This design was run with modified .lib files in place of the original ASAP7 PDK's. Gate delays, capacitances and power were changed (see the excerpt below), so these are not the results of the original ASAP7. The PDK's .lef, .gds and wire RC files are unchanged.

===== src/rtl/cpu_pkg.sv =====
// cpu_pkg: widths, opcodes, flag indices and helpers shared by the CPU pipeline stages.
package cpu_pkg;
    localparam int DATA_W = 8;
    localparam int REG_AW = 4;
    localparam int FLAG_Z = 0;
    localparam int FLAG_C = 1;
    localparam int FLAG_N = 2;
    localparam logic [3:0] OP_NOP  = 4'h0;
    localparam logic [3:0] OP_ADD  = 4'h1;
    localparam logic [3:0] OP_SUB  = 4'h2;
    localparam logic [3:0] OP_AND  = 4'h3;
    localparam logic [3:0] OP_OR   = 4'h4;
    localparam logic [3:0] OP_XOR  = 4'h5;
    localparam logic [3:0] OP_NOT  = 4'h6;
    localparam logic [3:0] OP_SHL  = 4'h7;
    localparam logic [3:0] OP_SHR  = 4'h8;
    localparam logic [3:0] OP_MOV  = 4'h9;
    localparam logic [3:0] OP_INC  = 4'hA;
    localparam logic [3:0] OP_DEC  = 4'hB;
    localparam logic [3:0] OP_MUL  = 4'hC;
    localparam logic [3:0] OP_CMP  = 4'hD;
    localparam logic [3:0] OP_PASS = 4'hE;
    localparam logic [3:0] OP_RSVD = 4'hF;
    typedef enum logic {ST_IDLE, ST_BUSY} state_e;
    function automatic logic [2:0] make_flags(input logic [DATA_W-1:0] r, input logic c);
        make_flags = '0;
        make_flags[FLAG_Z] = r == '0;
        make_flags[FLAG_C] = c;
        make_flags[FLAG_N] = r[DATA_W-1];
    endfunction
endpackage


===== src/rtl/mul8_seq.sv =====
// mul8_seq: shift-add multiplier, one partial product per cycle; product/done
// expose the value that the current step writes, so callers can capture it on the last edge.
module mul8_seq
    import cpu_pkg::*;
#(
    parameter int MUL_CYCLES = DATA_W
) (
    input  logic                  i_clk,
    input  logic                  i_reset,
    input  logic                  start,
    input  logic [DATA_W-1:0]     a,
    input  logic [DATA_W-1:0]     b,
    output logic                  busy,
    output logic                  done,
    output logic [2*DATA_W-1:0]   product
);
    logic [DATA_W-1:0]         a_r, b_r;
    logic [2*DATA_W-1:0]       acc;
    logic [$clog2(DATA_W)-1:0] cnt;

    assign product = b_r[cnt] ? acc + ({{DATA_W{1'b0}}, a_r} << cnt) : acc;
    assign done    = busy && cnt == ($clog2(DATA_W))'(MUL_CYCLES - 1);

    always_ff @(posedge i_clk or negedge i_reset) begin
        if (!i_reset) begin
            a_r  <= '0;
            b_r  <= '0;
            acc  <= '0;
            cnt  <= '0;
            busy <= 1'b0;
        end else if (start && !busy) begin
            a_r  <= a;
            b_r  <= b;
            acc  <= '0;
            cnt  <= '0;
            busy <= 1'b1;
        end else if (busy) begin
            acc  <= product;
            cnt  <= cnt + 1'b1;
            busy <= !done;
        end
    end
endmodule


===== src/rtl/execute_stage.sv =====
// execute_stage: single-cycle ALU plus sequential multiply, registered write-back
// strobe and {N,C,Z} flag register; stalls upstream while a multiply runs.
module execute_stage
    import cpu_pkg::*;
#(
    parameter int MUL_CYCLES = 8
) (
    input  logic              i_clk,
    input  logic              i_reset,
    input  logic              i_valid,
    input  logic [3:0]        i_opcode,
    input  logic [REG_AW-1:0] i_destadd,
    input  logic [DATA_W-1:0] i_read_data1,
    input  logic [DATA_W-1:0] i_read_data2,
    output logic              o_write_en,
    output logic [REG_AW-1:0] o_write_reg,
    output logic [DATA_W-1:0] o_write_data,
    output logic [2:0]        o_flags,
    output logic              o_stall
);
    state_e              state, state_nx;
    logic                accept, is_mul, flag_en, wb_en, mul_busy, mul_done;
    logic [DATA_W:0]     r9;
    logic [2*DATA_W-1:0] mul_product;
    logic [REG_AW-1:0]   mul_dest;

    assign accept  = i_valid && !o_stall;
    assign is_mul  = i_opcode == OP_MUL;
    assign flag_en = !(i_opcode inside {OP_NOP, OP_RSVD, OP_MUL});
    assign wb_en   = flag_en && i_opcode != OP_CMP && i_destadd != '0;

    mul8_seq #(.MUL_CYCLES(MUL_CYCLES)) u_mul (
        .i_clk   (i_clk),
        .i_reset (i_reset),
        .start   (accept && is_mul),
        .a       (i_read_data1),
        .b       (i_read_data2),
        .busy    (mul_busy),
        .done    (mul_done),
        .product (mul_product)
    );

    always_ff @(posedge i_clk or negedge i_reset) begin
        if (!i_reset) state <= ST_IDLE;
        else          state <= state_nx;
    end

    always_comb begin
        state_nx = state;
        if (state == ST_IDLE) state_nx = accept && is_mul ? ST_BUSY : ST_IDLE;
        else                  state_nx = mul_done || !mul_busy ? ST_IDLE : ST_BUSY;
    end

    always_comb begin
        o_stall = state == ST_BUSY;
    end

    // Bit 8 of r9 doubles as the carry/borrow for every single-cycle op.
    always_comb begin
        r9 = '0;
        case (i_opcode)
            OP_ADD:         r9 = {1'b0, i_read_data1} + {1'b0, i_read_data2};
            OP_SUB, OP_CMP: r9 = {1'b0, i_read_data1} - {1'b0, i_read_data2};
            OP_AND:         r9 = {1'b0, i_read_data1 & i_read_data2};
            OP_OR:          r9 = {1'b0, i_read_data1 | i_read_data2};
            OP_XOR:         r9 = {1'b0, i_read_data1 ^ i_read_data2};
            OP_NOT:         r9 = {1'b0, ~i_read_data1};
            OP_SHL:         r9 = {i_read_data1, 1'b0};
            OP_SHR:         r9 = {i_read_data1[0], 1'b0, i_read_data1[DATA_W-1:1]};
            OP_MOV:         r9 = {1'b0, i_read_data1};
            OP_INC:         r9 = {1'b0, i_read_data1} + 9'd1;
            OP_DEC:         r9 = {1'b0, i_read_data1} - 9'd1;
            OP_PASS:        r9 = {1'b0, i_read_data2};
            default:        r9 = '0;
        endcase
    end

    always_ff @(posedge i_clk or negedge i_reset) begin
        if (!i_reset) begin
            o_write_en   <= 1'b0;
            o_write_reg  <= '0;
            o_write_data <= '0;
            o_flags      <= '0;
            mul_dest     <= '0;
        end else begin
            o_write_en <= 1'b0;
            if (mul_done) begin
                o_write_en   <= mul_dest != '0;
                o_write_reg  <= mul_dest;
                o_write_data <= mul_product[DATA_W-1:0];
                o_flags      <= make_flags(mul_product[DATA_W-1:0], |mul_product[2*DATA_W-1:DATA_W]);
            end else if (accept) begin
                if (is_mul) mul_dest <= i_destadd;
                if (flag_en) o_flags <= make_flags(r9[DATA_W-1:0], r9[DATA_W]);
                if (wb_en) begin
                    o_write_en   <= 1'b1;
                    o_write_reg  <= i_destadd;
                    o_write_data <= r9[DATA_W-1:0];
                end
            end
        end
    end
endmodule

===== config.mk =====
export PLATFORM = asap7
export DESIGN_NAME = execute_stage
export DESIGN_NICKNAME = d
export VERILOG_FILES = /design/src/rtl/cpu_pkg.sv /design/src/rtl/mul8_seq.sv /design/src/rtl/execute_stage.sv
export SDC_FILE = /design/constraint.sdc
export NUM_CORES = 1
export LEC_CHECK = 0
export ABC_AREA = 1
export BC_NLDM_LIB_FILES = /design/modified/asap7sc7p5t_AO_RVT_FF_nldm_211120.lib /design/modified/asap7sc7p5t_INVBUF_RVT_FF_nldm_220122.lib /design/modified/asap7sc7p5t_OA_RVT_FF_nldm_211120.lib /design/modified/asap7sc7p5t_SIMPLE_RVT_FF_nldm_211120.lib /design/modified/asap7sc7p5t_SEQ_RVT_FF_nldm_220123.lib
export BUFFER_PORTS_ARGS = -buffer_cell BUFx2_ASAP7_75t_R
export CAP_MARGIN = 10
export CORE_MARGIN = 1
export CORE_UTILIZATION = 33
export CORNER = BC
export DETAILED_ROUTE_END_ITERATION = 16
export GPL_TIMING_DRIVEN = 1
export PLACE_DENSITY_LB_ADDON = 0.15
export SLEW_MARGIN = 0
export SYNTH_ARGS = -nofsm -noshare
export SYNTH_HDL_FRONTEND = slang
export SYNTH_SLANG_ARGS = --single-unit

===== constraint.sdc =====
# times in ps, capacitances in fF
create_clock -name i_clk -period 330 [get_ports i_clk]
set_input_delay 49.5 -clock i_clk [delete_from_list [all_inputs] [get_ports i_clk]]
set_output_delay 49.5 -clock i_clk [all_outputs]
set_load 2 [all_outputs]

===== asap7_excerpts/config.mk =====
# Some lines of asap7/config.mk
# A value set with ?= is a default, which the design's own settings replace.
export DONT_USE_CELLS          = *x1p*_ASAP7* *xp*_ASAP7*
export DONT_USE_CELLS          += SDF* ICG*
export IO_PLACER_H             ?= M4
export IO_PLACER_V             ?= M5
export MIN_ROUTING_LAYER       ?= M2
export MIN_CLK_ROUTING_LAYER   ?= M4
export MAX_ROUTING_LAYER       ?= M7

===== asap7_excerpts/tech.lef =====
# Some lines of asap7/lef/asap7_tech_1x_201209.lef
LAYER M2
  TYPE ROUTING ;
  DIRECTION HORIZONTAL ;
  WIDTH 0.018 ;
  PITCH 0.045 0.036 ;
END M2
LAYER M3
  TYPE ROUTING ;
  DIRECTION VERTICAL ;
  PITCH 0.036 ;
  WIDTH 0.018 ;
END M3
LAYER M4
  TYPE ROUTING ;
  DIRECTION HORIZONTAL ;
  PITCH 0.048 ;
  WIDTH 0.024 ;
END M4
LAYER M5
  TYPE ROUTING ;
  DIRECTION VERTICAL ;
  PITCH 0.048 ;
  WIDTH 0.024 ;
END M5
LAYER M6
  TYPE ROUTING ;
  DIRECTION HORIZONTAL ;
  PITCH 0.064 ;
  WIDTH 0.032 ;
END M6
LAYER M7
  TYPE ROUTING ;
  DIRECTION VERTICAL ;
  PITCH 0.064 ;
  WIDTH 0.032 ;
  TYPE ROUTING ;
  DIRECTION VERTICAL ;
END M7
# Some lines of asap7/lef/asap7sc7p5t_28_R_1x_220121a.lef
SITE asap7sc7p5t
  CLASS CORE ;
  SIZE 0.054 BY 0.270 ;
END asap7sc7p5t

===== asap7_excerpts/setRC.tcl =====
# Some lines of asap7/setRC.tcl
# kohm/um and fF/um, for estimates until the routed wires are extracted.
set_layer_rc -layer M2 -resistance 4.62311E-02 -capacitance 1.84542E-01
set_layer_rc -layer M3 -resistance 3.63251E-02 -capacitance 1.53955E-01
set_layer_rc -layer M4 -resistance 2.03083E-02 -capacitance 1.89434E-01
set_layer_rc -layer M5 -resistance 1.93005E-02 -capacitance 1.71593E-01
set_layer_rc -layer M6 -resistance 1.18619E-02 -capacitance 1.76146E-01
set_layer_rc -layer M7 -resistance 1.25311E-02 -capacitance 1.47030E-01
set_wire_rc -signal -resistance 3.23151E-02 -capacitance 1.73323E-01
set_wire_rc -clock -resistance 5.13971E-02 -capacitance 1.44549E-01

===== asap7_excerpts/modified/cells.lib =====
/* Modified .lib (not the original ASAP7 values) */
/* Excerpt of the modified library that the flow read. Cells: for some kinds of gate, the type with
   the most instances after synthesis of the first run. Some cells of the worst setup path after
   synthesis of the first run are included. Delay tables are given for some arcs of that path, cut
   to the rows and columns near its slews and loads. Of an arc's conditions, only those that set its
   delay on the path are kept. Further tables are examples, with their first few index points only.
   All files have the units and conditions of the first. Other cells, attributes and tables are
   omitted. */
/* /design/modified/asap7sc7p5t_AO_RVT_FF_nldm_211120.lib (modified) */
library (asap7sc7p5t_AO_RVT_FF_nldm_211120) {
  delay_model : table_lookup;
  capacitive_load_unit (1,ff);
  leakage_power_unit : "1pW";
  time_unit : "1ps";
  voltage_unit : "1V";
  nom_voltage : 0.77;
  lu_table_template (delay_template_7x7_x1) {
    variable_1 : input_net_transition;
    variable_2 : total_output_net_capacitance;
  }
  cell (AO21x1_ASAP7_75t_R) {
    area : 0.08748;
    leakage_power () {
      value : 41.8277;
    }
    pin (Y) {
      direction : output;
      function : "(A1 * A2) + (B)";
    }
    pin (A1) {
      direction : input;
      capacitance : 0.601408;
    }
    pin (A2) {
      direction : input;
      capacitance : 0.615148;
    }
    pin (B) {
      direction : input;
      capacitance : 0.615429;
    }
  }
  cell (AOI21x1_ASAP7_75t_R) {
    area : 0.11664;
    pin (Y) {
      direction : output;
      function : "(!A1 * !B) + (!A2 * !B)";
      timing () {
        related_pin : "A2";
        timing_sense : negative_unate;
        timing_type : combinational;
        cell_rise (delay_template_7x7_x1) {
          index_1 ("5, 10, 20");
          index_2 ("0.36, 0.72, 1.44, 2.88");
          values ( \
            "7.01618, 8.03051, 10.0042, 13.9274", \
            "8.23148, 9.30199, 11.3026, 15.2224", \
            "9.95863, 11.2196, 13.531, 17.7687" \
          );
        }
      }
    }
    pin (A1) {
      direction : input;
      capacitance : 1.2026;
    }
    pin (A2) {
      direction : input;
      capacitance : 1.05708;
    }
    pin (B) {
      direction : input;
      capacitance : 1.20437;
    }
  }
}
/* /design/modified/asap7sc7p5t_INVBUF_RVT_FF_nldm_220122.lib (modified) */
library (asap7sc7p5t_INVBUF_RVT_FF_nldm_211120) {
  lu_table_template (delay_template_7x7_x1) {
    variable_1 : input_net_transition;
    variable_2 : total_output_net_capacitance;
  }
  power_lut_template (power_template_7x7_x1) {
    variable_1 : input_transition_time;
    variable_2 : total_output_net_capacitance;
  }
  cell (BUFx2_ASAP7_75t_R) {
    area : 0.0729;
    leakage_power () {
      value : 66.9735;
    }
    pin (Y) {
      direction : output;
      function : "A";
    }
    pin (A) {
      direction : input;
      capacitance : 0.727073;
    }
  }
  cell (BUFx6f_ASAP7_75t_R) {
    area : 0.1458;
    pin (Y) {
      direction : output;
      function : "A";
      timing () {
        related_pin : "A";
        timing_sense : positive_unate;
        timing_type : combinational;
        cell_rise (delay_template_7x7_x1) {
          index_1 ("5, 10");
          index_2 ("2.88, 5.76, 11.52");
          values ( \
            "9.61446, 11.0753, 13.6016", \
            "10.9695, 12.423, 14.9273" \
          );
        }
      }
    }
    pin (A) {
      direction : input;
      capacitance : 1.67978;
    }
  }
  cell (INVx1_ASAP7_75t_R) {
    area : 0.04374;
    leakage_power () {
      value : 15.6558;
    }
    pin (Y) {
      direction : output;
      function : "!A";
      internal_power () {
        related_pin : "A";
        rise_power (power_template_7x7_x1) {
          index_1 ("5, 10, 20");
          index_2 ("0.72, 1.44");
          values ( \
            "0.170164, 0.175253", \
            "0.163839, 0.166902", \
            "0.166048, 0.167245" \
          );
        }
      }
    }
    pin (A) {
      direction : input;
      capacitance : 0.909342;
    }
  }
  cell (INVx4_ASAP7_75t_R) {
    area : 0.08748;
    pin (Y) {
      direction : output;
      function : "!A";
      timing () {
        related_pin : "A";
        timing_sense : negative_unate;
        timing_type : combinational;
        cell_rise (delay_template_7x7_x1) {
          index_1 ("10, 20, 40");
          index_2 ("2.88, 5.76, 11.52, 23.04");
          values ( \
            "4.52486, 6.15004, 8.93357, 14.3921", \
            "5.94068, 8.06503, 11.3425, 16.8501", \
            "7.87262, 10.6791, 15.0915, 21.7571" \
          );
        }
      }
    }
    pin (A) {
      direction : input;
      capacitance : 3.44909;
    }
  }
}
/* /design/modified/asap7sc7p5t_OA_RVT_FF_nldm_211120.lib (modified) */
library (asap7sc7p5t_OA_RVT_FF_nldm_211120) {
  lu_table_template (delay_template_7x7_x1) {
    variable_1 : input_net_transition;
    variable_2 : total_output_net_capacitance;
  }
  cell (OAI21x1_ASAP7_75t_R) {
    area : 0.11664;
    leakage_power () {
      value : 35.7141;
    }
    pin (Y) {
      direction : output;
      function : "(!A1 * !A2) + (!B)";
      timing () {
        related_pin : "B";
        timing_sense : negative_unate;
        timing_type : combinational;
        when : "(!A1 * A2)";
        cell_fall (delay_template_7x7_x1) {
          index_1 ("10, 20");
          index_2 ("5.76, 11.52");
          values ( \
            "20.1619, 32.9394", \
            "23.5178, 36.2437" \
          );
        }
      }
    }
    pin (A1) {
      direction : input;
      capacitance : 1.21443;
    }
    pin (A2) {
      direction : input;
      capacitance : 1.05734;
    }
    pin (B) {
      direction : input;
      capacitance : 1.35131;
    }
  }
}
/* /design/modified/asap7sc7p5t_SIMPLE_RVT_FF_nldm_211120.lib (modified) */
library (asap7sc7p5t_SIMPLE_RVT_FF_nldm_250407) {
  lu_table_template (delay_template_7x7) {
    variable_1 : input_net_transition;
    variable_2 : total_output_net_capacitance;
  }
  power_lut_template (power_template_7x7) {
    variable_1 : input_transition_time;
    variable_2 : total_output_net_capacitance;
  }
  cell (AND2x2_ASAP7_75t_R) {
    area : 0.08748;
    cell_leakage_power : 64.8865;
    leakage_power () {
      value : 64.8865;
    }
    pin (Y) {
      direction : output;
      function : "(A * B)";
      timing () {
        related_pin : "A";
        timing_sense : positive_unate;
        timing_type : combinational;
        cell_rise (delay_template_7x7) {
          index_1 ("5, 10, 20");
          index_2 ("1.44, 2.88, 5.76");
          values ( \
            "18.0316, 21.1191, 26.4451", \
            "19.2351, 22.3197, 27.6387", \
            "21.3831, 24.484, 29.8188" \
          );
        }
      }
    }
    pin (A) {
      direction : input;
      capacitance : 0.52594;
    }
    pin (B) {
      direction : input;
      capacitance : 0.53662;
    }
  }
  cell (FAx1_ASAP7_75t_R) {
    area : 0.20412;
    cell_leakage_power : 110.527;
    leakage_power () {
      value : 110.527;
    }
    pin (CON) {
      direction : output;
      function : "(!A * !B) + (!A * !CI) + (!B * !CI)";
      timing () {
        related_pin : "B";
        timing_sense : negative_unate;
        timing_type : combinational;
        when : "(!A * CI)";
        cell_rise (delay_template_7x7) {
          index_1 ("5, 10");
          index_2 ("0.72, 1.44, 2.88");
          values ( \
            "11.2319, 14.1136, 19.7229", \
            "12.2361, 15.1555, 20.8074" \
          );
        }
      }
    }
    pin (SN) {
      direction : output;
      function : "(A * B * !CI) + (A * !B * CI) + (!A * B * CI) + (!A * !B * !CI)";
    }
    pin (A) {
      direction : input;
      capacitance : 2.10458;
    }
    pin (B) {
      direction : input;
      capacitance : 2.30924;
    }
    pin (CI) {
      direction : input;
      capacitance : 1.70083;
    }
  }
  cell (NAND2x1_ASAP7_75t_R) {
    area : 0.08748;
    cell_leakage_power : 55.4973;
    leakage_power () {
      value : 55.4973;
    }
    pin (Y) {
      direction : output;
      function : "(!A) + (!B)";
      timing () {
        related_pin : "A";
        timing_sense : negative_unate;
        timing_type : combinational;
        cell_fall (delay_template_7x7) {
          index_1 ("5, 10, 20, 40");
          index_2 ("1.44, 2.88, 5.76");
          values ( \
            "5.30522, 7.47689, 11.7752", \
            "6.06207, 8.26284, 12.5844", \
            "7.06866, 9.58063, 14.0699", \
            "8.42956, 11.4569, 16.5816" \
          );
        }
      }
      internal_power () {
        related_pin : "B";
        rise_power (power_template_7x7) {
          index_1 ("5, 10, 20");
          index_2 ("0.72, 1.44");
          values ( \
            "0.217553, 0.237856", \
            "0.198421, 0.216036", \
            "0.191658, 0.202196" \
          );
        }
      }
    }
    pin (A) {
      direction : input;
      capacitance : 1.14372;
    }
    pin (B) {
      direction : input;
      capacitance : 1.14538;
    }
  }
  cell (NOR2x1_ASAP7_75t_R) {
    area : 0.08748;
    cell_leakage_power : 27.9825;
    leakage_power () {
      value : 27.9825;
    }
    pin (Y) {
      direction : output;
      function : "(!A * !B)";
      timing () {
        related_pin : "A";
        timing_sense : negative_unate;
        timing_type : combinational;
        cell_rise (delay_template_7x7) {
          index_1 ("5, 10");
          index_2 ("0.72, 1.44");
          values ( \
            "8.64918, 11.0573", \
            "10.2028, 12.6877" \
          );
        }
      }
    }
    pin (A) {
      direction : input;
      capacitance : 1.15481;
    }
    pin (B) {
      direction : input;
      capacitance : 1.17044;
    }
  }
  cell (OR2x2_ASAP7_75t_R) {
    area : 0.08748;
    cell_leakage_power : 73.6913;
    leakage_power () {
      value : 73.6913;
    }
    pin (Y) {
      direction : output;
      function : "(A) + (B)";
      timing () {
        related_pin : "A";
        timing_sense : positive_unate;
        timing_type : combinational;
        cell_rise (delay_template_7x7) {
          index_1 ("5, 10");
          index_2 ("1.44, 2.88, 5.76");
          values ( \
            "11.427, 13.3112, 16.6329", \
            "12.6755, 14.5549, 17.8827" \
          );
        }
      }
    }
    pin (A) {
      direction : input;
      capacitance : 0.533931;
    }
    pin (B) {
      direction : input;
      capacitance : 0.531999;
    }
  }
  cell (TIEHIx1_ASAP7_75t_R) {
    area : 0.04374;
    cell_leakage_power : 0.588095;
    leakage_power () {
      value : 0.588095;
    }
    pin (H) {
      direction : output;
      function : "1";
    }
  }
  cell (XOR2x2_ASAP7_75t_R) {
    area : 0.16038;
    cell_leakage_power : 61.5108;
    leakage_power () {
      value : 61.5108;
    }
    pin (Y) {
      direction : output;
      function : "(A * !B) + (!A * B)";
      timing () {
        related_pin : "A";
        timing_sense : negative_unate;
        timing_type : combinational;
        when : "B";
        cell_fall (delay_template_7x7) {
          index_1 ("10, 20");
          index_2 ("1.44, 2.88, 5.76");
          values ( \
            "24.4038, 26.9672, 31.4015", \
            "26.8972, 29.4565, 33.898" \
          );
        }
      }
    }
    pin (A) {
      direction : input;
      capacitance : 1.31449;
    }
    pin (B) {
      direction : input;
      capacitance : 1.4279;
    }
  }
}
/* /design/modified/asap7sc7p5t_SEQ_RVT_FF_nldm_220123.lib (modified) */
library (asap7sc7p5t_SEQ_RVT_FF_nldm_220123) {
  lu_table_template (delay_template_7x7) {
    variable_1 : input_net_transition;
    variable_2 : total_output_net_capacitance;
  }
  power_lut_template (passive_power_template_7x1) {
    variable_1 : input_transition_time;
  }
  cell (DFFASRHQNx1_ASAP7_75t_R) {
    area : 0.37908;
    leakage_power () {
      value : 78.1751;
    }
    pin (QN) {
      direction : output;
      function : "IQN";
      timing () {
        related_pin : "CLK";
        timing_sense : non_unate;
        timing_type : rising_edge;
        cell_rise (delay_template_7x7) {
          index_1 ("5, 10");
          index_2 ("0.72, 1.44");
          values ( \
            "27.3385, 29.9521", \
            "28.4597, 31.0807" \
          );
        }
      }
    }
    pin (CLK) {
      direction : input;
      capacitance : 0.639003;
      internal_power () {
        when : "(!D * !RESETN * !SETN * !QN)";
        rise_power (passive_power_template_7x1) {
          index_1 ("5, 10, 20");
          values ( \
            "0.317775, 0.313177, 0.308723" \
          );
        }
      }
    }
    pin (D) {
      direction : input;
      capacitance : 0.791755;
    }
    pin (RESETN) {
      direction : input;
      capacitance : 1.01969;
    }
    pin (SETN) {
      direction : input;
      capacitance : 1.47886;
    }
    ff (IQN,IQNN) {
      clear : "!SETN";
      clocked_on : "CLK";
      next_state : "!D";
      preset : "!RESETN";
    }
  }
}

# results with the modified .lib
# ---- The excerpt's cells in the synthesized netlist of the first run
# cell count total_area_um2
set synth_cell_usage {}
lappend synth_cell_usage {NAND2x1 213 18.633}
lappend synth_cell_usage {INVx1 161 7.042}
lappend synth_cell_usage {AO21x1 60 5.249}
lappend synth_cell_usage {DFFASRHQNx1 57 21.608}
lappend synth_cell_usage {NOR2x1 46 4.024}
lappend synth_cell_usage {AOI21x1 27 3.149}
lappend synth_cell_usage {OAI21x1 16 1.866}
lappend synth_cell_usage {OR2x2 14 1.225}
lappend synth_cell_usage {BUFx2 10 0.729}
lappend synth_cell_usage {XOR2x2 6 0.962}
lappend synth_cell_usage {BUFx6f 5 0.729}
lappend synth_cell_usage {FAx1 3 0.612}
lappend synth_cell_usage {AND2x2 3 0.262}
lappend synth_cell_usage {INVx4 3 0.262}
lappend synth_cell_usage {TIEHIx1 1 0.044}
lappend synth_cell_usage {{other types (23)} 196 26.754}
lappend synth_cell_usage {{all cells} 821 93.152}

# ---- Slew, load and delay along the worst setup path after synthesis of the first run
# Ideal clock, no wire load.
dict set report synth_path_start {
  kind {input-to-reg}
  port_arrival_ps 49.5
}
# cell arc edges in_slew_ps fanout output_load_fF cell_delay_ps
set synth_path_arcs {}
lappend synth_path_arcs {BUFx6f {A to Y} {rise to rise} 0.0 8 10.76 11.9}
lappend synth_path_arcs {INVx4 {A to Y} {rise to fall} 12.1 3 4.00 4.9}
lappend synth_path_arcs {NAND2x2 {B to Y} {fall to rise} 5.7 3 4.89 8.5}
lappend synth_path_arcs {INVx3 {A to Y} {rise to fall} 14.6 3 3.39 5.5}
lappend synth_path_arcs {NAND2x2 {B to Y} {fall to rise} 6.6 2 2.26 6.0}
lappend synth_path_arcs {OAI21x1 {B to Y} {rise to fall} 10.1 5 6.83 22.6}
lappend synth_path_arcs {INVx3 {A to Y} {fall to rise} 39.0 5 5.65 12.1}
lappend synth_path_arcs {NAND2x2 {B to Y} {rise to fall} 14.8 2 4.06 7.8}
lappend synth_path_arcs {INVx4 {A to Y} {fall to rise} 10.7 6 10.14 8.4}
lappend synth_path_arcs {NAND2x1 {B to Y} {rise to fall} 12.5 1 1.11 5.6}
lappend synth_path_arcs {NAND2x1 {A to Y} {fall to rise} 7.0 2 1.51 7.9}
lappend synth_path_arcs {INVx1 {A to Y} {rise to fall} 10.6 1 2.31 7.2}
lappend synth_path_arcs {FAx1 {B to CON} {fall to rise} 9.7 1 0.91 12.9}
lappend synth_path_arcs {INVx1 {A to Y} {rise to fall} 20.3 2 2.56 9.6}
lappend synth_path_arcs {NAND3x1 {C to Y} {fall to rise} 12.0 2 2.61 13.7}
lappend synth_path_arcs {NAND2x1 {A to Y} {rise to fall} 19.2 2 2.56 8.9}
lappend synth_path_arcs {NAND3x1 {B to Y} {fall to rise} 11.5 1 1.14 9.3}
lappend synth_path_arcs {NAND2x1 {B to Y} {rise to fall} 13.6 2 2.65 8.5}
lappend synth_path_arcs {NAND2x1 {B to Y} {fall to rise} 11.8 1 1.21 7.2}
lappend synth_path_arcs {XOR2x2 {A to Y} {rise to fall} 10.4 1 1.06 23.8}
lappend synth_path_arcs {AOI21x1 {A2 to Y} {fall to rise} 9.1 2 2.47 13.9}
lappend synth_path_arcs {NAND3x1 {C to Y} {rise to fall} 21.6 1 1.06 7.0}
lappend synth_path_arcs {AOI21x1 {A2 to Y} {fall to rise} 10.5 1 0.79 9.6}
dict set report synth_path_end {
  arrival_time_ps 282.3
  required_ps 318.8
  path_slack_ps 36.5
}

# results with the modified .lib
==> flow_metrics.py, run 1 <==
metrics = {
    "status": {
        "status": "completed",
    },
    "clocking": {
        "cts_tree": "built",
        "cts.sinks": 57,
        "cts_root_buffer": "BUFx4",
        "cts.repair.resized": 0,
        "path_clk_slew_ps": 16,
        "htreeDepth": 3,
        "clk_latency_ps": 42,
        "cts_setup_buffers": 0,
        "cts_buffers": 9,
        "hold_buffers": 0,
        "cts_buffer_depth": 2,
    },
    "critical_path": {
        "crit_fanout": 12,
        "r2r-start": "u_mul.cnt[1]",
        "end_kind": "flop",
        "reg2regPathDepth": 15,
        "endpoint": "o_flags[0]",
        "r2r_setup_slack_ps": 29,
        "cp_cell_sequence": "BUFx3 > OR3x1 > NAND2x1 > NAND2x1 > NAND2x1 > NAND2x1 > NAND2x1 > FAx1 > XOR2x2 > AO21x1 > OR4x1 > OR3x1 > INVx1 > AOI21x1 > AOI21x1",
        "critPathRequiredTime_ps": 361,
        "cp_slowest_cell": "DFFASRHQNx1",
        "crit_path_max_incr_delay_ps": 60,
        "crit_start": "u_mul.cnt[1]",
        "timing.rr.end": "o_flags[0]",
        "start_kind": "flop",
        "critPathMostFrequentCell": "NAND2x1",
        "path_class": "flop to flop",
        "worstPathArrival_ps": 332,
    },
    "global_route": {
        "grt_max_degree": 58,
        "grt_pass1_vias": 6446,
        "grt_overflow": 0,
        "grt_usage": 0.0780,
        "grt_pass1_wl_um": 3420,
    },
    "yosys": {
        "synthDominantCellAreaShare": 0.232,
        "synthCells": 821,
        "synth_ff_type": "DFFASRHQNx1",
        "synth.avg_cell_area_um2": 0.113,
        "ys_warn_count": 1,
        "yosysUniqueCellTypes": 38,
        "synth_seq_cells": 57,
        "yosys.area.top_type": "DFFASRHQNx1",
        "synth_area_leaders": "DFFASRHQNx1 23%, NAND2x1 20%, NAND3x1 12%",
        "ys_seq_area_frac": 0.232,
        "postSynth.asyncResetShare": 1.00,
        "synth_area_um2": 93.2,
    },
    "final_layout": {
        "drive_above_1_share": 0.169,
        "final_common_cell": "NAND2x1",
        "final_cell_mix": "213 x NAND2x1, 161 x INVx1, 72 x NAND3x1, 60 x AO21x1",
        "multi_input_area_um2": 61.4,
        "seqCellArea_um2": 21.6,
        "finalInstanceArea_um2": 103,
        "largest_register": "u_mul.acc",
        "fill_cells": 1492,
        "fin_nets": 956,
        "antenna_cells": 0,
        "largest_register_ffs": 16,
        "synthToLayoutAreaGrowth_pct": 11.1,
    },
    "timing": {
        "slew_headroom": 0.287,
        "final.setup.tns_ps": 0,
        "rsz0062_at_grt": "false",
        "worst_slew_pin_slew_ps": 228,
        "hold_violations": 0,
        "fin_worst_skew_ps": 2.70,
        "finalCritPeriodShare": 0.911,
        "clock.fmax_mhz": 3320,
        "min_period_ps": 301,
        "slew_viol_final": 0,
        "setup_viol": 0,
    },
    "drt": {
        "dr.pass1.iters": 3,
        "vias_per_cell": 6.55,
        "post_drt_wl_per_cell_um": 2.09,
        "drc_errors": 0,
        "vias": 6896,
        "routed_wl_um": 2210,
        "antenna_left": 0,
        "drt-initial-drc-count": 98,
    },
    "job": {
        "maxCapViolations": 0,
    },
    "place": {
        "dp_hpwl_um": 1800,
        "gp_congestion": 0.561,
        "place_area_um2": 102,
        "port_buffers": 43,
    },
    "pwr": {
        "power_uw": 2730,
        "power.leakage_uw": 0.0372,
        "p_per_area_mw_per_mm2": 26400,
        "irDropWorstVdd_uv": 5460,
    },
    "floorplanning": {
        "core_um2": 276,
        "start_util": 0.338,
        "ios": 44,
        "die_w_um": 18.8,
        "die-area_um2": 353,
        "rows": 61,
        "die_height_um": 18.8,
    },
    "worst_hold_path": {
        "holdPathStages": 2,
        "hold_class": "primary input to flop",
    },
}
## layer usage
layer	part of all wire	vias up	wire, um	global-route usage
M4	0.047	39	103	0.0144
M7	0	-	0	0
M2	0.44	3875	969	0.189
M5	0.019	0	42	0.0148
M3	0.49	218	1090	0.161
M6	0	0	0	0
M1	-	2764	-	-
## worst min path at each step
| stage | startpoint | to |
|---|---|---|
| 3_3_place_gp | u_mul.acc[15] | u_mul.acc[15] |
| 4_1_cts | i_destadd[3] | mul_dest[3] |
| 3_5_place_dp | u_mul.acc[15] | u_mul.acc[15] |
| 5_1_grt | i_destadd[3] | mul_dest[3] |
| 6_report | i_destadd[3] | mul_dest[3] |
| 2_1_floorplan | o_stall | o_stall |
## final cells by class
class	count	area share
Inverter	172	0.0755
Tie cell	57	0.0241
Timing Repair Buffer	60	0.0447
Sequential cell	57	0.209
Multi-Input combinational cell	569	0.594
Clock buffer	13	0.0169
Tap cell	122	0.0344
Clock inverter	3	0.00183
## cell usage after synthesis, types with 3 or more instances
library cell,number
AO221x1,11
OA21x2,13
DFFASRHQNx1,57
INVx2,5
INVx1,161
AOI21x1,27
AO22x1,12
BUFx6f,5
OR2x2,14
XOR2x2,6
OR4x1,8
AND2x2,3
AO32x1,14
OR3x1,3
OR5x1,4
OAI22x1,5
BUFx2,10
NAND2x2,23
AND3x1,3
INVx4,3
NOR2x1,46
NAND2x1,213
BUFx3,6
OAI21x1,16
FAx1,3
NAND3x1,72
INVx3,3
AO21x1,60
## per-stage QoR
stage / cells / worst slack [ps] / util / hold WS [ps]
5_1_grt: 1053 / 14.7 / 0.375 / 21.6
3_3_place_gp: 1037 / 25.1 / 0.368 / 36.0
4_1_cts: 1053 / 29.2 / 0.375 / 22.9
3_5_place_dp: 1037 / 22.3 / 0.368 / 36.0
2_1_floorplan: 877 / 36.5 / - / 33.4
6_report: 1053 / 29.2 / 0.375 / 24.7
## cells by family after synthesis
group	synth area share
other	0.000470
and+or+nand+nor	0.446
AOI/OAI and AO/OA	0.195
adders and majority gates	0.00798
DFF	0.232
buffers and inverters	0.108
xor gates and xnor gates	0.0103
## report_power, final
group | switching (uW) | total (uW) | leakage, uW | internal, uW
clock network | 129 | 309 | 0.00118 | 180
logic | 1230 | 1930 | 0.0333 | 702
registers | 116 | 491 | 0.00267 | 375
total | 1480 | 2730 | 0.0372 | 1260
## critical path, delay by kind of cell (launching register included)
family                     cells  cell delay (ps)
DFF                            1               60
adders and majority gates      1               15
xor gates and xnor gates       1               25
AOI/OAI and AO/OA              3               43
and+or+nand+nor                8              111
buffers and inverters          2               32
Note: power is estimated with default switching activity, not from simulation.
==> inputs of run 2 (changes only) <==
Settings changed: CAP_MARGIN 10 to default, PLACE_DENSITY from default to 0.48, PLACE_DENSITY_LB_ADDON 0.15 to default.
# results with the modified .lib
==> flow_metrics.py, run 2 (synthesis gave the netlist of run 1 again) <==
metrics = {
    "status": {
        "status": "completed",
    },
    "pwr": {
        "power.leakage_uw": 0.0373,
        "irDropWorstVdd_uv": 5180,
        "p_per_area_mw_per_mm2": 26400,
    },
    "floorplanning": {
        "ios": 44,
        "core_um2": 276,
        "die_height_um": 18.8,
        "rows": 61,
        "die-area_um2": 353,
        "start_util": 0.338,
        "die_w_um": 18.8,
    },
    "global_route": {
        "grt_max_degree": 41,
        "busiest_layer": "M2",
        "grt_overflow": 0,
        "grt_util_m2": 0.194,
        "grtUsagem4": 0.0148,
        "grt_pass1_vias": 6439,
        "grt_usage": 0.0779,
        "m3_usage": 0.157,
        "grt_pass1_wl_um": 3420,
    },
    "job": {
        "maxCapViolations": 0,
    },
    "critical_path": {
        "path_class": "flop to flop",
        "crit_fanout": 13,
        "r2r_setup_slack_ps": 33,
        "r2r-start": "u_mul.cnt[0]",
        "start_kind": "flop",
        "worstPathArrival_ps": 327,
        "reg2regPathDepth": 21,
        "timing.rr.end": "o_flags[1]",
        "critPathRequiredTime_ps": 360,
        "end_kind": "flop",
    },
    "timing": {
        "min_period_ps": 297,
        "slew_headroom": 0.529,
        "setup_viol": 0,
        "hold_violations": 0,
        "finalCritPeriodShare": 0.900,
        "final.setup.tns_ps": 0,
        "fin_worst_skew_ps": 3.63,
        "rsz0062_at_grt": "false",
        "slew_viol_final": 0,
        "clock.fmax_mhz": 3370,
        "worst_slew_pin_slew_ps": 151,
    },
    "place": {
        "gp_congestion": 0.574,
        "port_buffers": 43,
        "dp_hpwl_um": 1810,
        "place_area_um2": 102,
    },
    "clocking": {
        "cts_tree": "built",
        "hold_buffers": 0,
        "cts_root_buffer": "BUFx4",
        "cts_buffer_depth": 2,
        "clk_latency_ps": 42,
        "path_clk_slew_ps": 17,
        "cts.sinks": 57,
        "cts_buffers": 9,
        "cts.repair.resized": 0,
        "htreeDepth": 3,
        "cts_setup_buffers": 0,
    },
    "final_layout": {
        "fin_nets": 958,
        "largest_register": "u_mul.acc",
        "finalInstanceArea_um2": 104,
        "largest_register_ffs": 16,
        "final_common_cell": "NAND2x1",
        "drive_above_1_share": 0.170,
        "final_cell_mix": "213 x NAND2x1, 161 x INVx1, 72 x NAND3x1, 60 x AO21x1",
        "antenna_cells": 0,
        "synthToLayoutAreaGrowth_pct": 11.3,
    },
    "worst_hold_path": {
        "min_from": "i_destadd[0]",
        "hold_end": "mul_dest[0]",
        "hold_class": "primary input to flop",
        "holdPathStages": 2,
    },
    "drt": {
        "vias_per_cell": 6.64,
        "drc_errors": 0,
        "post_drt_wl_per_cell_um": 2.10,
        "dr.pass1.iters": 4,
        "vias": 7008,
        "antenna_left": 0,
        "drt-initial-drc-count": 156,
        "routed_wl_um": 2210,
    },
}
## run 2: cell types whose count changed in the layout (fill, tap and decap cells not counted)
cell	change
BUFx3	+2
## run 2: final cells by class
type / count / area [um2]
fillers: 1538 / 172
multi-input cells: 569 / 61.4
flip-flops and latches: 57 / 21.6
inverters: 172 / 7.81
repair buffers: 62 / 4.80
well taps: 122 / 3.56
tie cells: 57 / 2.49
clock buffers: 13 / 1.75
clock inverters: 3 / 0.190
## run 2: how the worst max path moves through the flow
| stage | to | start | cells past startpoint | slack [ps] |
|---|---|---|---|---|
| 3_3_place_gp | o_flags[1] | i_opcode[2] | 26 | 28 |
| 3_5_place_dp | o_flags[1] | i_opcode[2] | 26 | 26 |
| 5_1_grt | o_flags[1] | u_mul.cnt[0] | 21 | 18 |
| 6_report | o_flags[1] | u_mul.cnt[0] | 21 | 33 |
| 4_1_cts | o_flags[1] | u_mul.cnt[0] | 21 | 31 |
| 2_1_floorplan | o_flags[0] | i_opcode[1] | 23 | 37 |
## run 2: report_power, final
group,total (uW),internal [uW],switching (uW)
registers,484,374,110
clock network,312,180,131
logic,1940,702,1230
total,2730,1260,1480
## run 2: worst max-delay path, cell delays in order, from the launching register on
cell and delay (ps):
DFFASRHQNx1 46, BUFx3 26, NAND2x1 21, INVx1 6, AO21x1 22, NAND3x1 20
NAND2x2 8, NOR2x1 17, NAND3x1 10, NAND2x2 10, NAND2x2 7, NAND2x2 8
NAND2x2 8, NAND2x2 7, NAND2x1 6, NAND3x1 11, NAND2x1 7, NAND2x1 6
NAND2x1 9, NAND3x1 12, NAND2x1 6, NAND2x1 6
## run 2: routing by layer
layer	wire, um	vias up
M3	1070	238
M1	-	2769
M2	976	3959
M4	123	42
M5	39	0
M7	0	-
M6	0	0
## run 2: metrics by stage
stage,cells,worst slack [ps],hold slack (ps),utilization,total power (uW)
final,1055,33.0,24.9,0.376,2730
after global routing,1055,18.3,22.3,0.376,2850
after CTS,1055,31.4,24.1,0.376,2750
after detailed placement,1039,25.7,36.0,0.369,2430
after global placement,1039,28.4,36.1,0.369,2440
after floorplan,877,36.5,33.4,-,2210
==> inputs of run 3 (changes only) <==
Settings changed: ABC_AREA 1 to default, CAP_MARGIN from default to 20.
# results with the modified .lib
==> flow_metrics.py, run 3 <==
metrics = {
    "status": {
        "status": "finished, violations left",
        "violations": "setup timing",
    },
    "place": {
        "dp_hpwl_um": 2140,
        "place_area_um2": 115,
        "port_buffers": 43,
        "gp_congestion": 0.564,
        "dp.cells": 1132,
    },
    "timing": {
        "final.setup.tns_ps": -61.5,
        "rsz0062_at_grt": "true",
        "slew_headroom": 0.529,
        "setup_viol": 5,
        "fin_worst_skew_ps": 3.34,
        "hold_violations": 0,
        "min_period_ps": 355,
        "setup_slack_ps": -24.9,
        "worst_slew_pin_slew_ps": 151,
        "finalCritPeriodShare": 1.08,
        "slew_viol_final": 0,
        "clock.fmax_mhz": 2820,
    },
    "yosys": {
        "postSynth.asyncResetShare": 1.00,
        "synth_compound_area_frac": 0.309,
        "synth_seq_cells": 57,
        "synth_xor_area_frac": 0.0509,
        "synthCells": 808,
        "synth_comb_area_leader": "compound AO/OA/AOI/OAI gates",
        "synthSimpleGateAreaFrac": 0.307,
        "yosys.area.top_type": "DFFASRHQNx1",
        "ys_seq_area_frac": 0.226,
        "synth_area_um2": 95.6,
        "synth_common_cells": "82 x INVx1, 77 x AO21x1, 63 x NAND2x1",
        "yosysUniqueCellTypes": 48,
        "ys_warn_count": 1,
        "synth_area_leaders": "DFFASRHQNx1 23%, AO21x1 7.0%, NAND2x1 5.8%",
        "synthAdderAreaFrac": 0.0174,
        "synth.avg_cell_area_um2": 0.118,
        "synth_most_common_cell": "INVx1",
        "synth_ff_type": "DFFASRHQNx1",
        "synthDominantCellAreaShare": 0.226,
    },
    "global_route": {
        "grt_usage": 0.0887,
        "grt_pass1_vias": 7480,
        "grt_max_degree": 38,
        "grt_overflow": 0,
        "grt_pass1_wl_um": 4070,
    },
    "drt": {
        "vias": 8410,
        "routed_wl_um": 2660,
        "vias_per_cell": 7.28,
        "drt-initial-drc-count": 268,
        "route.m3.wl_um": 1300,
        "antenna_left": 0,
        "dr.pass1.iters": 4,
        "drc_errors": 0,
        "drt-m2-wl_um": 1150,
        "post_drt_wl_per_cell_um": 2.30,
        "wl_m4_um": 166,
    },
    "floorplanning": {
        "ios": 44,
        "core_um2": 284,
        "die-area_um2": 362,
        "die_height_um": 19.0,
        "rows": 62,
        "die_w_um": 19.0,
        "start_util": 0.337,
    },
    "final_layout": {
        "antenna_cells": 0,
        "seqCellArea_um2": 21.6,
        "synthToLayoutAreaGrowth_pct": 23.7,
        "multi_input_area_um2": 66.3,
        "drive_above_1_share": 0.404,
        "fin_nets": 1057,
        "final_cells": 1156,
        "largest_register": "u_mul.acc",
        "finalInstanceArea_um2": 118,
        "final_cell_mix": "156 x BUFx3, 81 x INVx1, 77 x AO21x1, 63 x NAND2x1",
        "fill_cells": 1574,
        "largest_register_ffs": 16,
        "final_common_cell": "BUFx3",
    },
    "pwr": {
        "p_per_area_mw_per_mm2": 34200,
        "power_uw": 4040,
        "irDropWorstVdd_uv": 8880,
        "power.leakage_uw": 0.0444,
    },
    "critical_path": {
        "critPathRequiredTime_ps": 368,
        "start_kind": "flop",
        "crit_path_max_incr_delay_ps": 38,
        "cp_cell_sequence": "BUFx6f > NAND2x1 > OA211x2 > AND2x4 > FAx1 > OA211x2 > OA21x2 > OR5x1 > AOI21x1 > BUFx3 > OAI21x1 > AO21x1 > XNOR2x2 > OR5x1 > OR4x1 > AO221x1",
        "worst_path_dominant_cell_family": "compound AO/OA/AOI/OAI gates",
        "end_kind": "flop",
        "path_class": "flop to flop",
        "worstPathArrival_ps": 393,
        "worst-path-buf-inv": 2,
        "crit_fanout": 6,
        "cp_slowest_cell": "DFFASRHQNx1",
    },
    "clocking": {
        "hold_buffers": 0,
        "cts_buffer_depth": 2,
        "cts_buffers": 9,
        "path_clk_slew_ps": 17,
        "cts_root_buffer": "BUFx4",
        "cts.sinks": 57,
        "clk_latency_ps": 43,
        "cts_tree": "built",
        "htreeDepth": 3,
    },
    "job": {
        "maxCapViolations": 0,
    },
    "worst_hold_path": {
        "hold_class": "primary input to flop",
    },
}
run 3: changes by cell type after synthesis, sizes merged, moves of 37 or more:
cell   delta
AND2     +40
AND3     +49
BUF      +37
INV      -88
NAND2   -173
NAND3    -67
run 3: cells by family after synthesis:
kind of cell,after synthesis
AO/OA/AOI/OAI,254
XOR/XNOR,30
adder cells (fa/ha/maj),11
buffers and inverters,143
flip-flops,57
other,1
AND/OR/NAND/NOR,312
run 3: area by class of cell:
cell class,count,share of cell area
Inverter,84,0.0323
Timing Repair Buffer,211,0.156
Tap cell,124,0.0306
Sequential cell,57,0.183
Clock inverter,4,0.00197
Clock buffer,12,0.0138
Multi-Input combinational cell,607,0.561
Tie cell,57,0.0211
run 3: worst register-to-register path: cells and delay by family, from the launching register on:
family / cells / stage delay, ps
and+or+nand+nor: 5 / 96
AOI/OAI and AO/OA: 7 / 148
adders and majority gates: 1 / 11
xor gates and xnor gates: 1 / 24
buffers and inverters: 2 / 34
DFF: 1 / 38
run 3: per-layer routing:
metal	track usage	vias to the layer above	part of all wire
M3	0.179	377	0.49
M5	0.0158	0	0.017
M7	0	-	0
M2	0.218	4736	0.43
M1	-	3266	-
M6	0	0	0
M4	0.0167	31	0.062
run 3: power breakdown:
part	internal [uW]	switching, uW	total, uW
Sequential	398	111	509
Clock	171	133	304
Combinational	1890	1340	3230
Total	2460	1580	4040
run 3: path summary, 6_finish.rpt:
check | end | slack [ps] | cells after the start | from
worst max-delay path | o_flags[1] | -25 | 16 | u_mul.cnt[0]
worst min-delay path | mul_dest[3] | 26 | 2 | i_destadd[3]
worst max register to register | o_flags[1] | -25 | 16 | u_mul.cnt[0]
worst min register to register | o_write_reg[0] | 35 | 1 | mul_dest[0]
max in group asynchronous | u_mul.a_r[7] | 239 | 2 | i_reset
min in group asynchronous | u_mul.acc[8] | 29 | 1 | i_reset
run 3: what timing repair did:
item,4_1_cts,5_1_grt
setup endpoints to repair,7,7
setup buffers,3,5
gates resized for setup,8,4
pin swaps,21,10
run 3: per-stage QoR:
stage	setup slack (ps)	util	hold WS, ps
3_3_place_gp	-44.2	0.405	35.1
4_1_cts	-24.9	0.414	24.6
3_5_place_dp	-46.3	0.405	35.2
2_1_floorplan	-40.4	-	32.9
6_report	-24.9	0.417	26.4
5_1_grt	-32.7	0.417	23.9
